<file path="src/rtl/knn_pkg.sv">
// Shared constants and types for the dist_sort request issuer.
package knn_pkg;

  localparam int unsigned DIM     = 16;
  localparam int unsigned ELEM_W  = 4;
  localparam int unsigned VEC_W   = DIM * ELEM_W;
  localparam int unsigned NUM_VEC = 8;
  localparam int unsigned ADDR_W  = 3;
  localparam int unsigned TIMEOUT = 15;
  localparam int unsigned CNT_W   = 4;
  localparam int unsigned TMR_W   = $clog2(TIMEOUT + 1);

  typedef enum logic [2:0] {LOAD, DRAIN, ISSUE, WAIT, RESP} state_e;

  typedef struct packed {
    logic [ADDR_W-1:0] addr_1st;
    logic [ADDR_W-1:0] addr_2nd;
    logic              err;
  } resp_t;

endpackage

</file>
<file path="src/rtl/knn_frame_buf.sv">
// Register file holding query + search vectors of one frame; all slots readable in parallel.
module knn_frame_buf
  import knn_pkg::*;
#(
  parameter int unsigned Slots = NUM_VEC + 1,
  parameter int unsigned Width = VEC_W
) (
  input  logic                         clk,
  input  logic                         rst_n,
  input  logic                         we,
  input  logic [CNT_W-1:0]             idx,
  input  logic [Width-1:0]             data,
  output logic [Slots-1:0][Width-1:0]  slots
);

  always_ff @(posedge clk or negedge rst_n) begin
    if (!rst_n) begin
      slots <= '0;
    end else if (we) begin
      slots[idx] <= data;
    end
  end

endmodule

</file>
<file path="src/rtl/knn_req_issuer.sv">
// Assembles a 9-word frame, issues one request to dist_sort and returns its result or an error.
module knn_req_issuer
  import knn_pkg::*;
(
  input  logic              clk,
  input  logic              rst_n,
  input  logic              s_valid,
  output logic              s_ready,
  input  logic [VEC_W-1:0]  s_data,
  input  logic              s_last,
  output logic [VEC_W-1:0]  query,
  output logic [VEC_W-1:0]  search_0,
  output logic [VEC_W-1:0]  search_1,
  output logic [VEC_W-1:0]  search_2,
  output logic [VEC_W-1:0]  search_3,
  output logic [VEC_W-1:0]  search_4,
  output logic [VEC_W-1:0]  search_5,
  output logic [VEC_W-1:0]  search_6,
  output logic [VEC_W-1:0]  search_7,
  output logic              in_valid,
  input  logic [ADDR_W-1:0] addr_1st,
  input  logic [ADDR_W-1:0] addr_2nd,
  input  logic              out_valid,
  output logic              r_valid,
  input  logic              r_ready,
  output logic [ADDR_W-1:0] r_addr_1st,
  output logic [ADDR_W-1:0] r_addr_2nd,
  output logic              r_err
);

  localparam resp_t RespErr = '{addr_1st: '0, addr_2nd: '0, err: 1'b1};

  state_e                          state_q;
  logic   [CNT_W-1:0]              cnt_q;
  logic   [TMR_W-1:0]              timer_q;
  resp_t                           resp_q;
  logic   [NUM_VEC:0][VEC_W-1:0]   slots;
  logic                            hs;
  logic                            buf_we;

  assign hs     = s_valid & s_ready;
  assign buf_we = hs & (state_q == LOAD);

  knn_frame_buf u_frame_buf (
    .clk   (clk),
    .rst_n (rst_n),
    .we    (buf_we),
    .idx   (cnt_q),
    .data  (s_data),
    .slots (slots)
  );

  assign query    = slots[0];
  assign search_0 = slots[1];
  assign search_1 = slots[2];
  assign search_2 = slots[3];
  assign search_3 = slots[4];
  assign search_4 = slots[5];
  assign search_5 = slots[6];
  assign search_6 = slots[7];
  assign search_7 = slots[8];

  assign r_addr_1st = resp_q.addr_1st;
  assign r_addr_2nd = resp_q.addr_2nd;
  assign r_err      = resp_q.err;

  always_ff @(posedge clk or negedge rst_n) begin
    if (!rst_n) begin
      state_q  <= LOAD;
      cnt_q    <= '0;
      timer_q  <= '0;
      resp_q   <= '0;
      s_ready  <= 1'b0;
      in_valid <= 1'b0;
      r_valid  <= 1'b0;
    end else begin
      case (state_q)
        LOAD: begin
          s_ready <= 1'b1;
          if (hs) begin
            if (s_last) begin
              s_ready <= 1'b0;
              if (cnt_q == CNT_W'(NUM_VEC)) begin
                state_q  <= ISSUE;
                in_valid <= 1'b1;
              end else begin
                state_q <= RESP;
                r_valid <= 1'b1;
                resp_q  <= RespErr;
              end
            end else if (cnt_q == CNT_W'(NUM_VEC)) begin
              // Frame overran its last slot: swallow words until the sender ends it.
              state_q <= DRAIN;
            end else begin
              cnt_q <= cnt_q + 1'b1;
            end
          end
        end
        DRAIN: begin
          if (hs && s_last) begin
            s_ready <= 1'b0;
            state_q <= RESP;
            r_valid <= 1'b1;
            resp_q  <= RespErr;
          end
        end
        ISSUE: begin
          in_valid <= 1'b0;
          timer_q  <= '0;
          state_q  <= WAIT;
        end
        WAIT: begin
          if (out_valid) begin
            resp_q  <= '{addr_1st: addr_1st, addr_2nd: addr_2nd, err: 1'b0};
            r_valid <= 1'b1;
            state_q <= RESP;
          end else if (timer_q == TMR_W'(TIMEOUT - 1)) begin
            // Last permitted WAIT cycle passed without a result.
            resp_q  <= RespErr;
            r_valid <= 1'b1;
            state_q <= RESP;
          end else begin
            timer_q <= timer_q + 1'b1;
          end
        end
        RESP: begin
          if (r_ready) begin
            r_valid <= 1'b0;
            cnt_q   <= '0;
            s_ready <= 1'b1;
            state_q <= LOAD;
          end
        end
        default: state_q <= LOAD;
      endcase
    end
  end

endmodule
</file>
<file path="config.mk">
export PLATFORM = ihp-sg13g2
export DESIGN_NAME = knn_req_issuer
export DESIGN_NICKNAME = d
export VERILOG_FILES = /design/src/rtl/knn_pkg.sv /design/src/rtl/knn_frame_buf.sv /design/src/rtl/knn_req_issuer.sv
export SDC_FILE = /design/constraint.sdc
export NUM_CORES = 1
export LEC_CHECK = 0
export BUFFER_PORTS_ARGS = -buffer_cell sg13g2_buf_2
export CORE_MARGIN = 30
export CORE_UTILIZATION = 49
export CTS_BUF_LIST = sg13g2_buf_8
export CTS_CLUSTER_SIZE = 4
export DETAILED_ROUTE_END_ITERATION = 10
export GPL_TIMING_DRIVEN = 1
export HOLD_SLACK_MARGIN = 0.08
export PLACE_DENSITY = 0.79
export SYNTH_ARGS = -nofsm -noshare
export SYNTH_HDL_FRONTEND = slang
export SYNTH_HIERARCHICAL = 1
export SYNTH_SLANG_ARGS = --single-unit
</file>
<file path="constraint.sdc">
create_clock -name clk -period 1.39 [get_ports clk]
set_input_delay 0.278 -clock clk [delete_from_list [all_inputs] [get_ports clk]]
set_output_delay 0.278 -clock clk [all_outputs]
set_load 0.05 [all_outputs]
</file>
* Word-level counts from Yosys, hierarchy flattened *
Cells that the tools add are included.

operators by class
  $add $sub $neg = 2
  magnitude comparators = 2
  equality and inequality tests = 17
  multiplexer cells = 44
  bitwise gates (word level) = 2
  reduce and logical (&&, ||, !) cells = 16

operator list
  kind                                                  number
  bitwise mux 576 bit                                   1
  demux 64 bit (select 4 bit)                           1
  2-to-1 mux 64 bit                                     1
  2-to-1 mux 7 bit                                      6
  2-to-1 mux 3 bit                                      8
  2-to-1 mux 4 bit                                      6
  one-hot mux 7 bit (3 select lines)                    1
  != test 2 bit (second input constant)                 8
  one-hot mux 4 bit (2 select lines)                    2
  one-hot mux 3 bit (5 select lines)                    1
  2-to-1 mux 1 bit                                      14
  AND reduction 5 bit                                   2
  adder 4 x 1 -> 4 bit (second input constant)          2
  equality test 4 bit (second input constant)           2
  AND reduction 7 bit                                   1
  equality test 3 x 2 -> 1 bit (second input constant)  2
  AND reduction 3 bit                                   2
  AND reduction 6 bit                                   1
  nonzero test 2 bit                                    3
  nonzero test 3 bit                                    2
  < comparator 4 x 5 -> 1 bit (second input constant)   1
  >= comparator 4 x 1 -> 1 bit (second input constant)  1
  one-hot mux 1 bit (4 select lines)                    1
  AND reduction 4 bit                                   1
  11 further kinds                                      13

word-level totals
  bits in registers = 597
  input bits = 76
  output and inout port bits = 586
  logic and storage cells = 101

* Logic depth before layout (Yosys ltp) *
  depth in word-level cells = 5
  gate-level depth with buffers = 9
  gate-level depth less buffers = 6

* Cells and area by module *
The synthesis kept the hierarchy.

modules (own cells, without submodules)
  module          times used  cells each  area an instance (um^2)  sequential area each (um^2)
  knn_frame_buf   1           1297        41685.8                  28217.5
  knn_req_issuer  1           126         2033.8                   1028.8

* Worst setup path before layout *
OpenSTA, ideal clock, no wires.

  kind = register to register
  start point = register s_ready
  end point = register u_frame_buf/slots[10] (netlist bit)
  setup time = 123 ps
  arrival time = 1377 ps
  data required time = 1267 ps
  setup slack = -111 ps
  stages on the path, launching flop included = 8
  buffers on the path = 2
  period minus slack after synthesis = 1501 ps
  path through = dfrbpq_1 -> nand2_2 -> nor3_1 -> nand2b_2 -> nor4_2 -> buf_8 -> buf_16 -> mux2_1

between the ends
  longest elaborated chain between the ends = 2

RTL lines
  what                            line                  RTL
  start: declaration              knn_req_issuer.sv:8   output logic s_ready,
  start signal: assignment        knn_req_issuer.sv:73  s_ready <= 1'b0;
  start signal: assignment        knn_req_issuer.sv:79  s_ready <= 1'b1;
  start signal: assignment        knn_req_issuer.sv:82  s_ready <= 1'b0;
  AND 1 bit                       knn_req_issuer.sv:41  assign hs = s_valid & s_ready;
  AND 1 bit                       knn_req_issuer.sv:42  assign buf_we = hs & (state_q == LOAD);
  via buf_we                      knn_req_issuer.sv:39  logic buf_we;
  end signal: indexed assignment  knn_frame_buf.sv:20   slots[idx] <= data;
  end: declaration                knn_frame_buf.sv:13   output logic [Slots-1:0][Width-1:0] slots

The timed path passes the listed nets, and every way through them passes these cells.
A chain may end at the register's enable or synchronous reset.

* Worst setup path after layout *
  start point = register state_q[0]
  end point = register u_frame_buf/slots[16] (netlist bit)

between the ends
  longest elaborated chain between the ends = 2

RTL lines
  what                      line                  RTL
  start: declaration        knn_req_issuer.sv:33  state_e state_q;
  start signal: assignment  knn_req_issuer.sv:69  state_q <= LOAD;
  start signal: assignment  knn_req_issuer.sv:84  state_q <= ISSUE;
  start signal: assignment  knn_req_issuer.sv:87  state_q <= RESP;
  zero test 3 bit           knn_req_issuer.sv:42
  AND 1 bit                 knn_req_issuer.sv:42
  via buf_we                knn_req_issuer.sv:39

The timed path passes the listed nets, and every way through them passes these cells.

==> impl_metrics.env <==
export IMPL_post_route_period_util_pct=105
export IMPL_syn_nets=1499
export IMPL_max_cap_violations=0
export IMPL_clock_root_buffer="buf_8"
export IMPL_diodes=0
export IMPL_nNetsFinal=2656
export IMPL_fin_util_pct=66.3
export IMPL_final_seq_area_um2=29300
export IMPL_dieArea_um2=129000
export IMPL_slew_headroom_pct=88.9
export IMPL_worst_pin_slew_ns=0.278
export IMPL_dp_slack_ns=-0.247
export IMPL_cts_tree="done"
export IMPL_start_kind="flip-flop"
export IMPL_fmax_ghz=0.687
export IMPL_critPathLaunch="state_q[0]"
export IMPL_initial_core_util_pct=49.7
export IMPL_synth_area_um2=43700
export IMPL_synthFlopType="dfrbpq_1"
export IMPL_critPathMaxStageDelay_ns=0.19
export IMPL_wirelength_mm=132
export IMPL_clkLatencyLatePin_ns=0.44
export IMPL_post_route_cells_drive_above_1_share_pct=41.0
export IMPL_place_area_um2=50800
export IMPL_cts_made_buffers=199
export IMPL_routedWlPerCell_um=50.7
export IMPL_r2r_start="state_q[0]"
export IMPL_grt_pass1_wl_mm=177
export IMPL_die_h_um=359
export IMPL_num_io_pins=662
export IMPL_syn_avg_cell_area_um2=30.7
export IMPL_gp_congestion=0.647
export IMPL_htree_levels=5
export IMPL_synth_top_area_share_pct=66.9
export IMPL_hold_start="s_last"
export IMPL_drc=0
export IMPL_multi_input_area_um2=11600
export IMPL_fin_cells=2593
export IMPL_place_port_buffers=661
export IMPL_die_width_um=359
export IMPL_cpLargestDelayFamily="simple AND/OR/NAND/NOR gates"
export IMPL_grt_start_max_net_pins=17
export IMPL_drt_pass1_iter_count=4
export IMPL_coreArea_um2=87900
export IMPL_syn_inst=1423
export IMPL_ys_types=33
export IMPL_drv_fanout=1
export IMPL_violations="max-fanout violations, negative setup slack"
export IMPL_vdd_drop_max_mv=11.7
export IMPL_design_area_um2=58300
export IMPL_gr_usage_all_layers_pct=12.8
export IMPL_dp_cells=2272
export IMPL_worst_path_buf_inv=5
export IMPL_yosysWarnings=4
export IMPL_cp_end_kind="flip-flop"
export IMPL_synth_seq_area_share_pct=66.9
export IMPL_finalMaxSlewViolations=0
export IMPL_p_per_area_nw_per_um2=1330
export IMPL_vias=16800
export IMPL_p_leak_nw=2500
export IMPL_synth_common_cells="dfrbpq_1, mux2_1, buf_1"
export IMPL_finalCriticalPeriod_ns=1.46
export IMPL_setup_ws_ns=-0.0652
export IMPL_arrival_ns=1.76
export IMPL_hold_path_class="primary input to flip-flop"
export IMPL_row_count=78
export IMPL_synth_area_leader_cell="dfrbpq_1"
export IMPL_cp_max_fo=8
export IMPL_final_hold_viol_count=0
export IMPL_reg2regPathDepth=10
export IMPL_min_path_cells=4
export IMPL_worst_setup_path_type="flip-flop to flip-flop"
export IMPL_vias_per_cell=6.49
export IMPL_crit_slowest_cell="dfrbpq_2"
export IMPL_min_delay_worst_endpoint="s_ready"
export IMPL_fillCellCount=3432
export IMPL_cts_clk_slew_worst_paths_ns=0.02
export IMPL_status="complete, but fails checks"
export IMPL_setup_viol=52
export IMPL_yosysMostFrequentCell="dfrbpq_1"
export IMPL_ant_nets=0
export IMPL_path_cells="inv_4 > nand2_2 > nor3_2 > nand2b_2 > buf_1 > nor4_2 > buf_8 > buf_16 > buf_16 > mux2_1"
export IMPL_crit_top_cell="buf_16"
export IMPL_r2r_end="u_frame_buf/slots[16]"
export IMPL_fin_setup_tns_ns=-1.50
export IMPL_hpwl_mm=92.5
export IMPL_clockBufferDepth=4
export IMPL_ys_seq_elements=597
export IMPL_r2r_slack_ns=-0.07
export IMPL_areaGrowthSynthToFinish_pct=33.3
export IMPL_tap_cells=0
export IMPL_cts_num_sinks=597
export IMPL_drt_iter0_drc=1037
export IMPL_critical_path_required_ns=1.70
export IMPL_skew_ns=0.0149
export IMPL_first_global_vias=17800
export IMPL_synthTopCellsByArea="dfrbpq_1, mux2_1, buf_16, buf_8, buf_1"
export IMPL_overflow=0
export IMPL_rsz0062_at_grt="true"
export IMPL_antenna_found_initial=0
[worst max-delay path by stage]
| stage | endpoint | slack [ns] | cells past startpoint |
|---|---|---|---|
| finish | u_frame_buf/slots[16] | -0.07 | 10 |
| global route | u_frame_buf/slots[16] | -0.16 | 10 |
| CTS | u_frame_buf/slots[395] | 0.002 | 8 |
| detailed placement | u_frame_buf/slots[171] | -0.25 | 8 |
| global placement | u_frame_buf/slots[178] | -0.23 | 8 |
| floorplan | u_frame_buf/slots[10] | 0.07 | 9 |
[cell families (layout without fill, tap and decap cells)]
group / after synthesis / in the layout / synth area share, %
multiplexers: 579 / 579 / 24.0
AO/OA/AOI/OAI: 34 / 34 / 0.796
AND/OR/NAND/NOR: 65 / 65 / 1.57
flip-flops: 597 / 597 / 66.9
buffers and inverters: 148 / 1318 / 6.69
[stage by stage]
| step | total power, W | hold slack, ns |
|---|---|---|
| finish | 0.0774 | 0.156 |
| global route | 0.0792 | 0.118 |
| CTS | 0.0764 | 0.0842 |
| detailed placement | 0.0593 | 0.286 |
| global placement | 0.0588 | 0.276 |
| floorplan | 0.0504 | 0.292 |
[cells in the final DEF, fill, tap and decap left out]
cell,Yosys,routed
a21o_1,7,7
a21oi_1,8,8
a21oi_2,1,1
a22oi_1,5,5
and2_1,7,7
and3_1,1,1
and4_1,1,1
buf_1,66,192
buf_16,37,37
buf_2,0,707
buf_4,3,18
buf_8,27,272
dfrbpq_1,597,594
dfrbpq_2,0,3
dlygate4sd3_1,0,72
inv_1,14,17
inv_2,0,2
inv_4,1,1
mux2_1,575,575
mux2_2,4,4
nand2_1,13,12
nand2_2,2,3
nand2b_1,2,2
nand2b_2,3,3
nand3_1,3,3
nand3b_1,2,2
nand4_1,4,4
nor2_1,7,7
nor2_2,4,4
nor2b_1,2,2
nor2b_2,1,1
nor3_1,3,2
nor3_2,3,4
nor4_1,2,2
nor4_2,4,4
o21ai_1,13,13
or3_1,1,1
[timing repair]
item,CTS,global route
setup buffers,7,29
endpoints found under the hold margin,141,3
endpoints found under the setup margin,244,423
resized for setup,5,75
pin swaps,3,8
hold buffers,71,1
[cell type report]
cell class	count	area share (%)
repair buffers	1089	21.3
multi-input cells	678	19.8
inverters	15	0.153
clock buffers	209	8.46
clock inverters	5	0.0498
flip-flops and latches	597	50.2
[flip-flops by register name, summed over array words and instances (netlist names), 3 cells and up]
name / count
u_frame_buf/slots: 576
cnt_q: 4
timer_q: 4
r_addr_1st: 3
r_addr_2nd: 3
state_q: 3
[worst min-delay path, cell delays in order]
cell	delay, ns
buf_2	0.09
nand2b_2	0.04
nor2_1	0.03
a22oi_1	0.07
[layer usage]
layer	part of all wire [%]	global-route usage, %	wire length [um]	vias up
Metal4	2.0	0.181	2600	11
Metal5	0.12	0.0266	152	-
Metal1	-	-	-	7834
Metal2	45	26.7	59100	8545
Metal3	53	24.2	69700	447
[report_power, final]
part | switching, W | total (W) | internal (W)
combinational | 0.0165 | 0.0241 | 0.00758
sequential | 0.00340 | 0.0363 | 0.0329
clock | 0.00593 | 0.0170 | 0.0110
No activity file was read; power rests on OpenSTA's default activity.
